<file path="src/rtl/count_monitor.sv">
// Sequence checker for a 4-bit up-counter: tracks +1 steps, counts 15->0 wraps,
// flags stalls after STALL_LIMIT repeats and latches illegal jumps until acknowledged.
module count_monitor #(
  parameter int unsigned STALL_LIMIT = 8,
  parameter int unsigned WRAP_W      = 8
) (
  input  logic              clock,
  input  logic              clear,
  input  logic [3:0]        count_in,
  input  logic              up_clear,
  input  logic              err_ack,
  output logic              wrap_pulse,
  output logic [WRAP_W-1:0] wrap_count,
  output logic              stall,
  output logic              seq_error,
  output logic [1:0]        state
);

  localparam int unsigned CNT_W  = 4;
  localparam int unsigned SCNT_W = 8;
  localparam logic [SCNT_W-1:0] LIMIT    = SCNT_W'(STALL_LIMIT);
  localparam logic [WRAP_W-1:0] WRAP_MAX = '1;
  localparam logic [CNT_W-1:0]  CNT_MAX  = '1;

  typedef enum logic [1:0] {
    IDLE  = 2'd0,
    TRACK = 2'd1,
    STALL = 2'd2,
    FAULT = 2'd3
  } state_e;

  state_e              state_q, state_d;
  logic [CNT_W-1:0]    prev_q, prev_d;
  logic [SCNT_W-1:0]   scnt_q, scnt_d;
  logic [WRAP_W-1:0]   wrap_cnt_q, wrap_cnt_d;
  logic                pulse_q, pulse_d;
  logic                stall_q, stall_d;
  logic                err_q, err_d;

  logic [CNT_W-1:0]    delta;
  logic [SCNT_W-1:0]   scnt_inc;

  always_comb begin
    state_d    = state_q;
    prev_d     = prev_q;
    scnt_d     = scnt_q;
    wrap_cnt_d = wrap_cnt_q;
    pulse_d    = 1'b0;
    stall_d    = stall_q;
    err_d      = err_q;
    delta      = count_in - prev_q;
    scnt_inc   = scnt_q + SCNT_W'(1);

    unique case (state_q)
      IDLE: begin
        scnt_d  = '0;
        stall_d = 1'b0;
        state_d = TRACK;
      end
      TRACK, STALL: begin
        // upstream clear outranks delta evaluation
        if (up_clear) begin
          stall_d = 1'b0;
          if (count_in == '0) begin
            state_d = TRACK;
            scnt_d  = '0;
          end else begin
            state_d = FAULT;
            err_d   = 1'b1;
          end
        end else if (delta == CNT_W'(1)) begin
          state_d = TRACK;
          scnt_d  = '0;
          stall_d = 1'b0;
          if (prev_q == CNT_MAX) begin
            pulse_d = 1'b1;
            if (wrap_cnt_q != WRAP_MAX) wrap_cnt_d = wrap_cnt_q + WRAP_W'(1);
          end
        end else if (delta == '0) begin
          if (state_q == TRACK) begin
            scnt_d = scnt_inc;
            if (scnt_inc == LIMIT) begin
              state_d = STALL;
              stall_d = 1'b1;
            end
          end
        end else begin
          state_d = FAULT;
          stall_d = 1'b0;
          err_d   = 1'b1;
        end
      end
      FAULT: begin
        if (err_ack) begin
          state_d    = IDLE;
          err_d      = 1'b0;
          wrap_cnt_d = '0;
        end
      end
      default: state_d = IDLE;
    endcase

    // the faulting sample is not trusted as a new reference
    if (state_q != FAULT) prev_d = count_in;
  end

  always_ff @(posedge clock or negedge clear) begin
    if (!clear) begin
      state_q    <= IDLE;
      prev_q     <= '0;
      scnt_q     <= '0;
      wrap_cnt_q <= '0;
      pulse_q    <= 1'b0;
      stall_q    <= 1'b0;
      err_q      <= 1'b0;
    end else begin
      state_q    <= state_d;
      prev_q     <= prev_d;
      scnt_q     <= scnt_d;
      wrap_cnt_q <= wrap_cnt_d;
      pulse_q    <= pulse_d;
      stall_q    <= stall_d;
      err_q      <= err_d;
    end
  end

  assign wrap_pulse = pulse_q;
  assign wrap_count = wrap_cnt_q;
  assign stall      = stall_q;
  assign seq_error  = err_q;
  assign state      = state_q;

endmodule

</file>
<file path="config.mk">
export PLATFORM = asap7
export DESIGN_NAME = count_monitor
export DESIGN_NICKNAME = d
export VERILOG_FILES = /design/src/rtl/count_monitor.sv
export SDC_FILE = /design/constraint.sdc
export NUM_CORES = 1
export LEC_CHECK = 0
export ABC_AREA = 1
export BUFFER_PORTS_ARGS = -buffer_cell BUFx3_ASAP7_75t_R
export CORE_ASPECT_RATIO = 1.75
export CORE_MARGIN = 1
export CORE_UTILIZATION = 50
export CORNER = WC
export CTS_CLUSTER_SIZE = 25
export DETAILED_ROUTE_END_ITERATION = 8
export MAX_ROUTING_LAYER = M5
export PLACE_DENSITY = 0.76
export SETUP_SLACK_MARGIN = 50.0
export SLEW_MARGIN = 20
export SYNTH_ARGS = -nofsm -noshare
export SYNTH_HDL_FRONTEND = slang
export SYNTH_SLANG_ARGS = --single-unit
</file>
<file path="constraint.sdc">
# times in ps, capacitances in fF
create_clock -name clock -period 740 [get_ports clock]
set_input_delay 148 -clock clock [delete_from_list [all_inputs] [get_ports clock]]
set_output_delay 148 -clock clock [all_outputs]
set_load 10 [all_outputs]
</file>
<file path="asap7_excerpts/config.mk">
# Excerpt of asap7/config.mk
# A value set with ?= is a default, which the design's own settings replace.
export DONT_USE_CELLS          = *x1p*_ASAP7* *xp*_ASAP7*
export DONT_USE_CELLS          += SDF* ICG*
export IO_PLACER_H             ?= M4
export IO_PLACER_V             ?= M5
export PLACE_DENSITY ?= 0.60
export MIN_ROUTING_LAYER       ?= M2
export MIN_CLK_ROUTING_LAYER   ?= M4
export MAX_ROUTING_LAYER       ?= M7
</file>
<file path="asap7_excerpts/tech.lef">
# Excerpt of asap7/lef/asap7_tech_1x_201209.lef
LAYER M1
  TYPE ROUTING ;
  DIRECTION VERTICAL ;
  PITCH 0.036 ;
  WIDTH 0.018 ;
END M1
LAYER M2
  TYPE ROUTING ;
  DIRECTION HORIZONTAL ;
  WIDTH 0.018 ;
  PITCH 0.045 0.036 ;
END M2
LAYER M3
  TYPE ROUTING ;
  DIRECTION VERTICAL ;
  PITCH 0.036 ;
  WIDTH 0.018 ;
END M3
LAYER M4
  TYPE ROUTING ;
  DIRECTION HORIZONTAL ;
  PITCH 0.048 ;
  WIDTH 0.024 ;
END M4
LAYER M5
  TYPE ROUTING ;
  DIRECTION VERTICAL ;
  PITCH 0.048 ;
  WIDTH 0.024 ;
END M5
LAYER M6
  TYPE ROUTING ;
  DIRECTION HORIZONTAL ;
  PITCH 0.064 ;
  WIDTH 0.032 ;
END M6
LAYER M7
  TYPE ROUTING ;
  DIRECTION VERTICAL ;
  PITCH 0.064 ;
  WIDTH 0.032 ;
  TYPE ROUTING ;
  DIRECTION VERTICAL ;
END M7
# Excerpt of asap7/lef/asap7sc7p5t_28_R_1x_220121a.lef
SITE asap7sc7p5t
  CLASS CORE ;
  SIZE 0.054 BY 0.270 ;
END asap7sc7p5t
</file>
<file path="asap7_excerpts/setRC.tcl">
# Excerpt of asap7/setRC.tcl
# kohm/um and fF/um, for estimates until the routed wires are extracted.
set_layer_rc -layer M2 -resistance 4.62311E-02 -capacitance 1.84542E-01
set_layer_rc -layer M3 -resistance 3.63251E-02 -capacitance 1.53955E-01
set_layer_rc -layer M4 -resistance 2.03083E-02 -capacitance 1.89434E-01
set_layer_rc -layer M5 -resistance 1.93005E-02 -capacitance 1.71593E-01
set_layer_rc -layer M6 -resistance 1.18619E-02 -capacitance 1.76146E-01
set_layer_rc -layer M7 -resistance 1.25311E-02 -capacitance 1.47030E-01
set_wire_rc -signal -resistance 3.23151E-02 -capacitance 1.73323E-01
set_wire_rc -clock -resistance 5.13971E-02 -capacitance 1.44549E-01
</file>
<file path="asap7_excerpts/cells.lib">
/* Parts of the Liberty data used for synthesis and timing (excerpt, values as in the source). It
   holds, for a selection of cell families, the type with the most total area after synthesis. Some
   cells of the worst setup path after layout are included. Some of that path's arcs have their
   delay table, in full. Where several tables fit an arc's edges, the slowest sets its delay; tables
   that set no delay on this path are left out. Further tables are examples, with their first few
   index points only. Units and nominal conditions, the same in each file, are given once.
   Everything else is left out. */
/* asap7/lib/NLDM/asap7sc7p5t_AO_RVT_SS_nldm_211120.lib.gz */
library (asap7sc7p5t_AO_RVT_SS_nldm_211120) {
  delay_model : table_lookup;
  capacitive_load_unit (1,ff);
  leakage_power_unit : "1pW";
  time_unit : "1ps";
  voltage_unit : "1V";
  nom_temperature : 100;
  nom_voltage : 0.63;
  operating_conditions (PVT_0P63V_100C) {
    process : 1;
    temperature : 100;
    voltage : 0.63;
  }
  lu_table_template (delay_template_7x7_x1) {
    variable_1 : input_net_transition;
    variable_2 : total_output_net_capacitance;
  }
  cell (AOI21x1_ASAP7_75t_R) {
    area : 0.11664;
    pin (Y) {
      direction : output;
      function : "(!A1 * !B) + (!A2 * !B)";
      max_capacitance : 23.04;
      timing () {
        related_pin : "B";
        timing_sense : negative_unate;
        timing_type : combinational;
        when : "(A1 * !A2)";
        cell_fall (delay_template_7x7_x1) {
          index_1 ("5, 10, 20, 40, 80, 160, 320");
          index_2 ("0.36, 0.72, 1.44, 2.88, 5.76, 11.52, 23.04");
          values ( \
            "7.54271, 8.94355, 11.7421, 17.096, 27.7262, 48.7609, 90.5385", \
            "9.34375, 10.7954, 13.5252, 18.9195, 29.5741, 50.6164, 92.3416", \
            "12.3471, 14.2213, 17.3243, 22.6154, 33.2502, 54.3644, 96.0555", \
            "16.5252, 19.1656, 23.3249, 30.1635, 41.1507, 62.0488, 103.577", \
            "22.3744, 25.931, 31.9735, 41.4654, 55.6346, 77.4629, 118.696", \
            "30.7902, 35.6054, 43.9406, 56.9606, 76.8699, 106.009, 150.045", \
            "42.9402, 49.5255, 60.7004, 78.4038, 106.171, 147.247, 206.729" \
          );
        }
      }
    }
    pin (A1) {
      direction : input;
      capacitance : 1.02945;
    }
    pin (A2) {
      direction : input;
      capacitance : 0.885352;
    }
    pin (B) {
      direction : input;
      capacitance : 1.06635;
    }
  }
}
/* asap7/lib/NLDM/asap7sc7p5t_INVBUF_RVT_SS_nldm_220122.lib.gz */
library (asap7sc7p5t_INVBUF_RVT_SS_nldm_211120) {
  lu_table_template (delay_template_7x7_x1) {
    variable_1 : input_net_transition;
    variable_2 : total_output_net_capacitance;
  }
  cell (INVx1_ASAP7_75t_R) {
    area : 0.04374;
    pin (Y) {
      direction : output;
      function : "!A";
      max_capacitance : 46.08;
      timing () {
        related_pin : "A";
        timing_sense : negative_unate;
        timing_type : combinational;
        cell_fall (delay_template_7x7_x1) {
          index_1 ("5, 10, 20, 40, 80, 160, 320");
          index_2 ("0.72, 1.44, 2.88, 5.76, 11.52, 23.04, 46.08");
          values ( \
            "8.10077, 11.6397, 18.61, 32.5206, 60.4052, 116.053, 227.272", \
            "10.0385, 13.475, 20.5114, 34.4091, 62.2385, 117.783, 229.035", \
            "13.3213, 17.2632, 24.2587, 38.2193, 66.037, 121.527, 232.688", \
            "17.9629, 23.5335, 31.9242, 45.8725, 73.6283, 129.002, 240.03", \
            "24.2246, 32.2549, 44.0278, 61.344, 89.3587, 144.255, 254.776", \
            "32.7812, 43.8698, 60.0924, 84.6722, 119.795, 176.055, 286.655", \
            "43.8774, 59.4999, 82.2933, 116.631, 166.354, 236.966, 349.355" \
          );
        }
      }
    }
    pin (A) {
      direction : input;
      capacitance : 0.578766;
    }
  }
}
/* asap7/lib/NLDM/asap7sc7p5t_SEQ_RVT_SS_nldm_220123.lib */
library (asap7sc7p5t_SEQ_RVT_SS_nldm_220123) {
  power_lut_template (passive_power_template_7x1) {
    variable_1 : input_transition_time;
  }
  cell (DFFASRHQNx1_ASAP7_75t_R) {
    area : 0.37908;
    leakage_power () {
      value : 4004.39;
    }
    pin (QN) {
      direction : output;
      function : "IQN";
      max_capacitance : 46.08;
    }
    pin (CLK) {
      direction : input;
      capacitance : 0.433982;
      internal_power () {
        when : "(!D * !RESETN * !SETN * !QN)";
        rise_power (passive_power_template_7x1) {
          index_1 ("5, 10, 20");
          values ( \
            "0.212268, 0.210696, 0.208206" \
          );
        }
      }
    }
    pin (D) {
      direction : input;
      capacitance : 0.527811;
    }
    pin (RESETN) {
      direction : input;
      capacitance : 0.704025;
    }
    pin (SETN) {
      direction : input;
      capacitance : 1.02641;
    }
    ff (IQN,IQNN) {
      clear : "!SETN";
      clocked_on : "CLK";
      next_state : "!D";
      preset : "!RESETN";
    }
  }
}
/* asap7/lib/NLDM/asap7sc7p5t_SIMPLE_RVT_SS_nldm_211120.lib.gz */
library (asap7sc7p5t_SIMPLE_RVT_SS_nldm_211120) {
  lu_table_template (delay_template_7x7_x1) {
    variable_1 : input_net_transition;
    variable_2 : total_output_net_capacitance;
  }
  cell (NAND2x1_ASAP7_75t_R) {
    area : 0.08748;
    leakage_power () {
      value : 1019.9;
    }
    pin (Y) {
      direction : output;
      function : "(!A) + (!B)";
      max_capacitance : 46.08;
    }
    pin (A) {
      direction : input;
      capacitance : 0.924899;
    }
    pin (B) {
      direction : input;
      capacitance : 0.924444;
    }
  }
  cell (NOR2x1_ASAP7_75t_R) {
    area : 0.08748;
    leakage_power () {
      value : 1352.53;
    }
    pin (Y) {
      direction : output;
      function : "(!A * !B)";
      max_capacitance : 46.08;
    }
    pin (A) {
      direction : input;
      capacitance : 0.940205;
    }
    pin (B) {
      direction : input;
      capacitance : 0.955654;
    }
  }
  cell (XNOR2x2_ASAP7_75t_R) {
    area : 0.16038;
    pin (Y) {
      direction : output;
      function : "(A * B) + (!A * !B)";
      max_capacitance : 92.16;
      timing () {
        related_pin : "A";
        timing_sense : positive_unate;
        timing_type : combinational;
        when : "B";
        cell_rise (delay_template_7x7_x1) {
          index_1 ("5, 10, 20, 40, 80, 160, 320");
          index_2 ("1.44, 2.88, 5.76, 11.52, 23.04, 46.08, 92.16");
          values ( \
            "32.2259, 38.1732, 48.4491, 67.4902, 104.659, 178.551, 326.109", \
            "33.5633, 39.5127, 49.7896, 68.8395, 106.003, 179.918, 327.436", \
            "36.1992, 42.1377, 52.4178, 71.4545, 108.627, 182.545, 330.083", \
            "41.3356, 47.2354, 57.4949, 76.5641, 113.676, 187.596, 335.138", \
            "49.8013, 55.9237, 66.2971, 85.4159, 122.623, 196.534, 344.109", \
            "62.2501, 68.6619, 79.343, 98.5155, 135.811, 209.843, 357.342", \
            "80.0827, 87.047, 98.0633, 117.563, 154.964, 229.042, 376.846" \
          );
        }
      }
    }
    pin (A) {
      direction : input;
      capacitance : 0.902191;
    }
    pin (B) {
      direction : input;
      capacitance : 0.858791;
    }
  }
}
</file>
# --- The excerpt's cells in the synthesized netlist ---
synth_cell_usage:
  columns: ["lib_cell", "n", "total_area_um2"]
  rows:
  - ["DFFASRHQNx1", 25, 9.477]
  - ["NAND2x1", 39, 3.412]
  - ["NOR2x1", 32, 2.799]
  - ["INVx1", 40, 1.750]
  - ["AOI21x1", 13, 1.516]
  - ["XNOR2x2", 2, 0.321]
  - ["types not in the excerpt (23)", 92, 10.425]
  - ["total", 243, 29.699]

# --- Slew, load and delay along the final worst setup path ---
# Extracted parasitics: loads include the wires, and delays are computed at the effective capacitance, not at the whole load.
layout_launch:
  kind: "register -> register"
  launch_clock_arrival_ps: 76.1
layout_path_arcs:
  columns: ["lib_cell", "arc", "edge_in_out", "input_wire_delay_ps", "input_transition_ps", "load_cap_fF", "arc_delay_ps", "out_arrival_ps"]
  rows:
  - ["DFFASRHQNx1", "CLK -> QN", "rise -> fall", 0.0, 67.0, 4.97, 138.3, 214.4]
  - ["NOR2x1", "B -> Y", "fall -> rise", 0.8, 83.9, 1.58, 35.6, 250.8]
  - ["INVx1", "A -> Y", "rise -> fall", 0.1, 46.9, 1.45, 25.1, 275.9]
  - ["FAx1", "CI -> CON", "fall -> rise", 0.1, 26.1, 2.46, 56.6, 332.7]
  - ["XNOR2x2", "A -> Y", "rise -> rise", 0.2, 116.9, 1.38, 55.2, 388.1]
  - ["AOI21x1", "B -> Y", "rise -> fall", 0.1, 21.6, 3.99, 27.0, 415.2]
  - ["AO21x1", "A1 -> Y", "fall -> fall", 0.6, 47.5, 8.06, 79.7, 495.5]
  - ["OAI21x1", "A1 -> Y", "fall -> rise", 0.5, 91.5, 8.40, 90.9, 587.0]
  - ["NAND2x1", "B -> Y", "rise -> fall", 1.0, 141.8, 0.98, 30.2, 618.2]
  - ["NAND2x1", "B -> Y", "fall -> rise", 0.1, 38.2, 0.60, 21.6, 639.8]
layout_capture:
  arrival_ps: 639.9
  required_ps: 790.5
  setup_slack_ps: 150.6

==> impl_metrics.csv <==
group,metric,value,unit
status,status,"finished clean",
routing,dr.first_iter.drc_count,9,
grt,grt-ovfl-total,0,
synthesis,syn-mean-instance-area,0.122,sq um
synthesis,ys_seq_area_frac,0.319,
timing,worst_slew_pin_slew,163,ps
floorplan,dieArea,95.4,sq um
clock_network,cts_max_level,1,
grt,grt_first_pass_wirelength,843,um
pwr,intPower,0.0000855,W
routing,drcViolationCount,0,
synthesis,synthArstFlopShare,1.00,
critical_path,crit_top_cell,"NAND2x1",
synthesis,yosysMostFrequentCell,"INVx1",
timing,fin_setup_tns,0,ps
critical_path,path_max_fanout,8,
pwr,p_sw,0.000118,W
pwr,clkPwrFrac,0.069,
synthesis,synthCells,243,
pwr,ir_drop,2.77,mV
timing,relSlewSlack,0.491,
timing,hold_viol,0,
floorplan,coreArea,57.7,sq um
final_layout,area_delta_synth_final,15.9,%
grt,grt_pass1_vias,1977,
floorplan,rows,37,
timing,fin_skew,7.65,ps
placement,dpl.hpwl,402,um
clock_network,cts_sinks,25,
critical_path,slowest_delay,138,ps
routing,wl_per_cell,1.36,um
routing,final_antenna_net_count,0,
timing,drv_slew,0,
synthesis,ys.warnings.count,1,
timing,finalCritPeriodShare,0.796,
floorplan,die_h,12.2,um
pwr,pwr-share-seq,0.231,
clock_network,path_clk_slew,67,ps
timing,max_freq,1700,MHz
critical_path,crit_path_end_kind,"register",
floorplan,initial_core_util,0.515,
critical_path,worst-path-buf-inv,1,
synthesis,yosysTopAreaCell,"DFFASRHQNx1",
pwr,leakage,336,nW
routing,drt-total-wl,491,um
clock_network,cts_root_buf,"BUFx2",
critical_path,worstSetupStartpointType,"register",
synthesis,synth_top_cell_area_share,0.319,
synthesis,yosys-top-cells-count,"40 x INVx1, 39 x NAND2x1, 32 x NOR2x1",
grt,grt_max_degree,26,
timing,rsz0062_at_grt,"false",
final_layout,layout.nets,297,
synthesis,synth_ff_type,"DFFASRHQNx1",
placement,portBuffers,20,
synthesis,yosys_register_bits,25,
pwr,power.density,5920,nW/um^2
critical_path,path_class,"register to register",
final_layout,antennaDiodeCount,0,
synthesis,synth.distinct_cells,29,
routing,via_per_inst,5.46,
final_layout,drive_gt1_frac,0.181,
timing,setup-violations-final,0,
final_layout,nFillCells,335,
grt,track_usage,0.0909,
routing,vias,1970,
clock_network,cts.path.max_buffers,2,
clock_network,cts_resized,0,
synthesis,synth_area,29.7,sq um
critical_path,worstPathArrival,640,ps
critical_path,path_cells,"NOR2x1, INVx1, FAx1, XNOR2x2, AOI21x1, AO21x1, OAI21x1, NAND2x1, NAND2x1",
clock_network,insertion_delay,77,ps
floorplan,io_pins,21,
pwr,switching_share,0.578,
pwr,comb_power_share,0.701,
routing,dr.pass1.iters,2,
timing,finalCriticalPeriod,589,ps
placement,place.gp.congestion,0.572,
min_path,holdCritPathClass,"input port to asynchronous set/reset pin",
clock_network,cts_setup_buffers,0,
clock_network,cts_tree,"done",
final_layout,final_cells,361,
critical_path,cp_top_family,"compound AO/OA/AOI/OAI gates",
synthesis,synth_area_leaders,"DFFASRHQNx1 32%, NAND2x1 11%, NOR2x1 9.4%, OAI21x1 9.4%, INVx1 5.9%",
clock_network,numCtsBuffers,3,
job,maxCapViolations,0,
placement,placedCellCount,357,
critical_path,cp_slowest_cell,"DFFASRHQNx1",
floorplan,die_x,7.83,um
critical_path,cp.required,790,ps
clock_network,cts-hold-fix-buffers,0,
## registers in the layout, summed over array words and instances (netlist names)
signal / flops
scnt_q: 8
stall: 1
wrap_pulse: 1
prev_q: 4
state: 2
wrap_count: 8
seq_error: 1
## per-stage QoR
step | worst slack [ps] | total power [W] | area, sq um | utilization | hold WS (ps)
floorplan | 178 | 0.000177 | 30.7 | - | 81.2
global placement | 114 | 0.000190 | 34.1 | 0.591 | 86.8
detailed placement | 106 | 0.000191 | 34.1 | 0.591 | 87.3
CTS | 145 | 0.000205 | 34.4 | 0.596 | 68.1
global route | 118 | 0.000213 | 34.4 | 0.596 | 68.1
finish | 151 | 0.000204 | 34.4 | 0.596 | 69.9
## logic make-up (layout without fill, tap and decap cells)
group	count (synthesis)	in the layout	share of synthesized area
and+or+nand+nor	98	98	0.309
buffers and inverters	49	69	0.0869
xor gates and xnor gates	13	13	0.0707
other	1	25	0.00147
AOI/OAI and AO/OA	56	56	0.206
DFF	25	25	0.319
adders and majority gates	1	1	0.00687
## path summary, 6_finish.rpt
kind / from / endpoint / slack, ps / cells past startpoint
setup / recovery: prev_q[0] / scnt_q[3] / 151 / 9
hold / removal: clear / scnt_q[3] / 70 / 1
hold reg to reg: stall / stall / 84 / 1
setup reg to reg: prev_q[0] / scnt_q[3] / 151 / 9
max in group asynchronous: clear / prev_q[1] / 633 / 1
min in group clock: stall / stall / 84 / 1
## cell usage in the layout, fill, tap and decap left out, drive strengths merged, types with 4 or more instances in the layout
| master | synthesis | final |
|---|---|---|
| BUF | 5 | 25 |
| AND3 | 6 | 6 |
| AND2 | 7 | 7 |
| INV | 44 | 44 |
| OAI21 | 24 | 24 |
| DFFASRHQN | 25 | 25 |
| TIEHI | 1 | 25 |
| AOI21 | 13 | 13 |
| NAND3 | 4 | 4 |
| AO21 | 16 | 16 |
| NAND2 | 40 | 40 |
| NOR2 | 33 | 33 |
| XOR2 | 11 | 11 |
## layer usage
metal,track usage,routed length [um],vias to the layer above
M1,-,-,816
M2,0.127,167,1078
M3,0.167,286,60
M4,0.00759,16,16
M5,0.0311,20,0
M6,-,0,0
M7,-,0,-
## power groups by stage
| stage | registers [W] | clock network, W | logic [W] |
|---|---|---|---|
| after floorplan | 0.0000451 | 0 | 0.000131 |
| after global placement | 0.0000476 | 0 | 0.000143 |
| after detailed placement | 0.0000478 | 0 | 0.000143 |
| after CTS | 0.0000470 | 0.0000144 | 0.000144 |
| after global routing | 0.0000478 | 0.0000151 | 0.000150 |
| final | 0.0000469 | 0.0000140 | 0.000143 |
## area by class of cell
cell class / instances / area, sq um / share of cell area
timing repair buffer: 21 / 1.82 / 0.0529
sequential: 25 / 9.48 / 0.275
tie: 25 / 1.09 / 0.0318
tap: 74 / 2.16 / 0.0627
inverter: 44 / 1.98 / 0.0576
multi-input combinational: 168 / 17.6 / 0.511
clock buffer: 4 / 0.292 / 0.00847
Power figures use the tool's default switching activity.
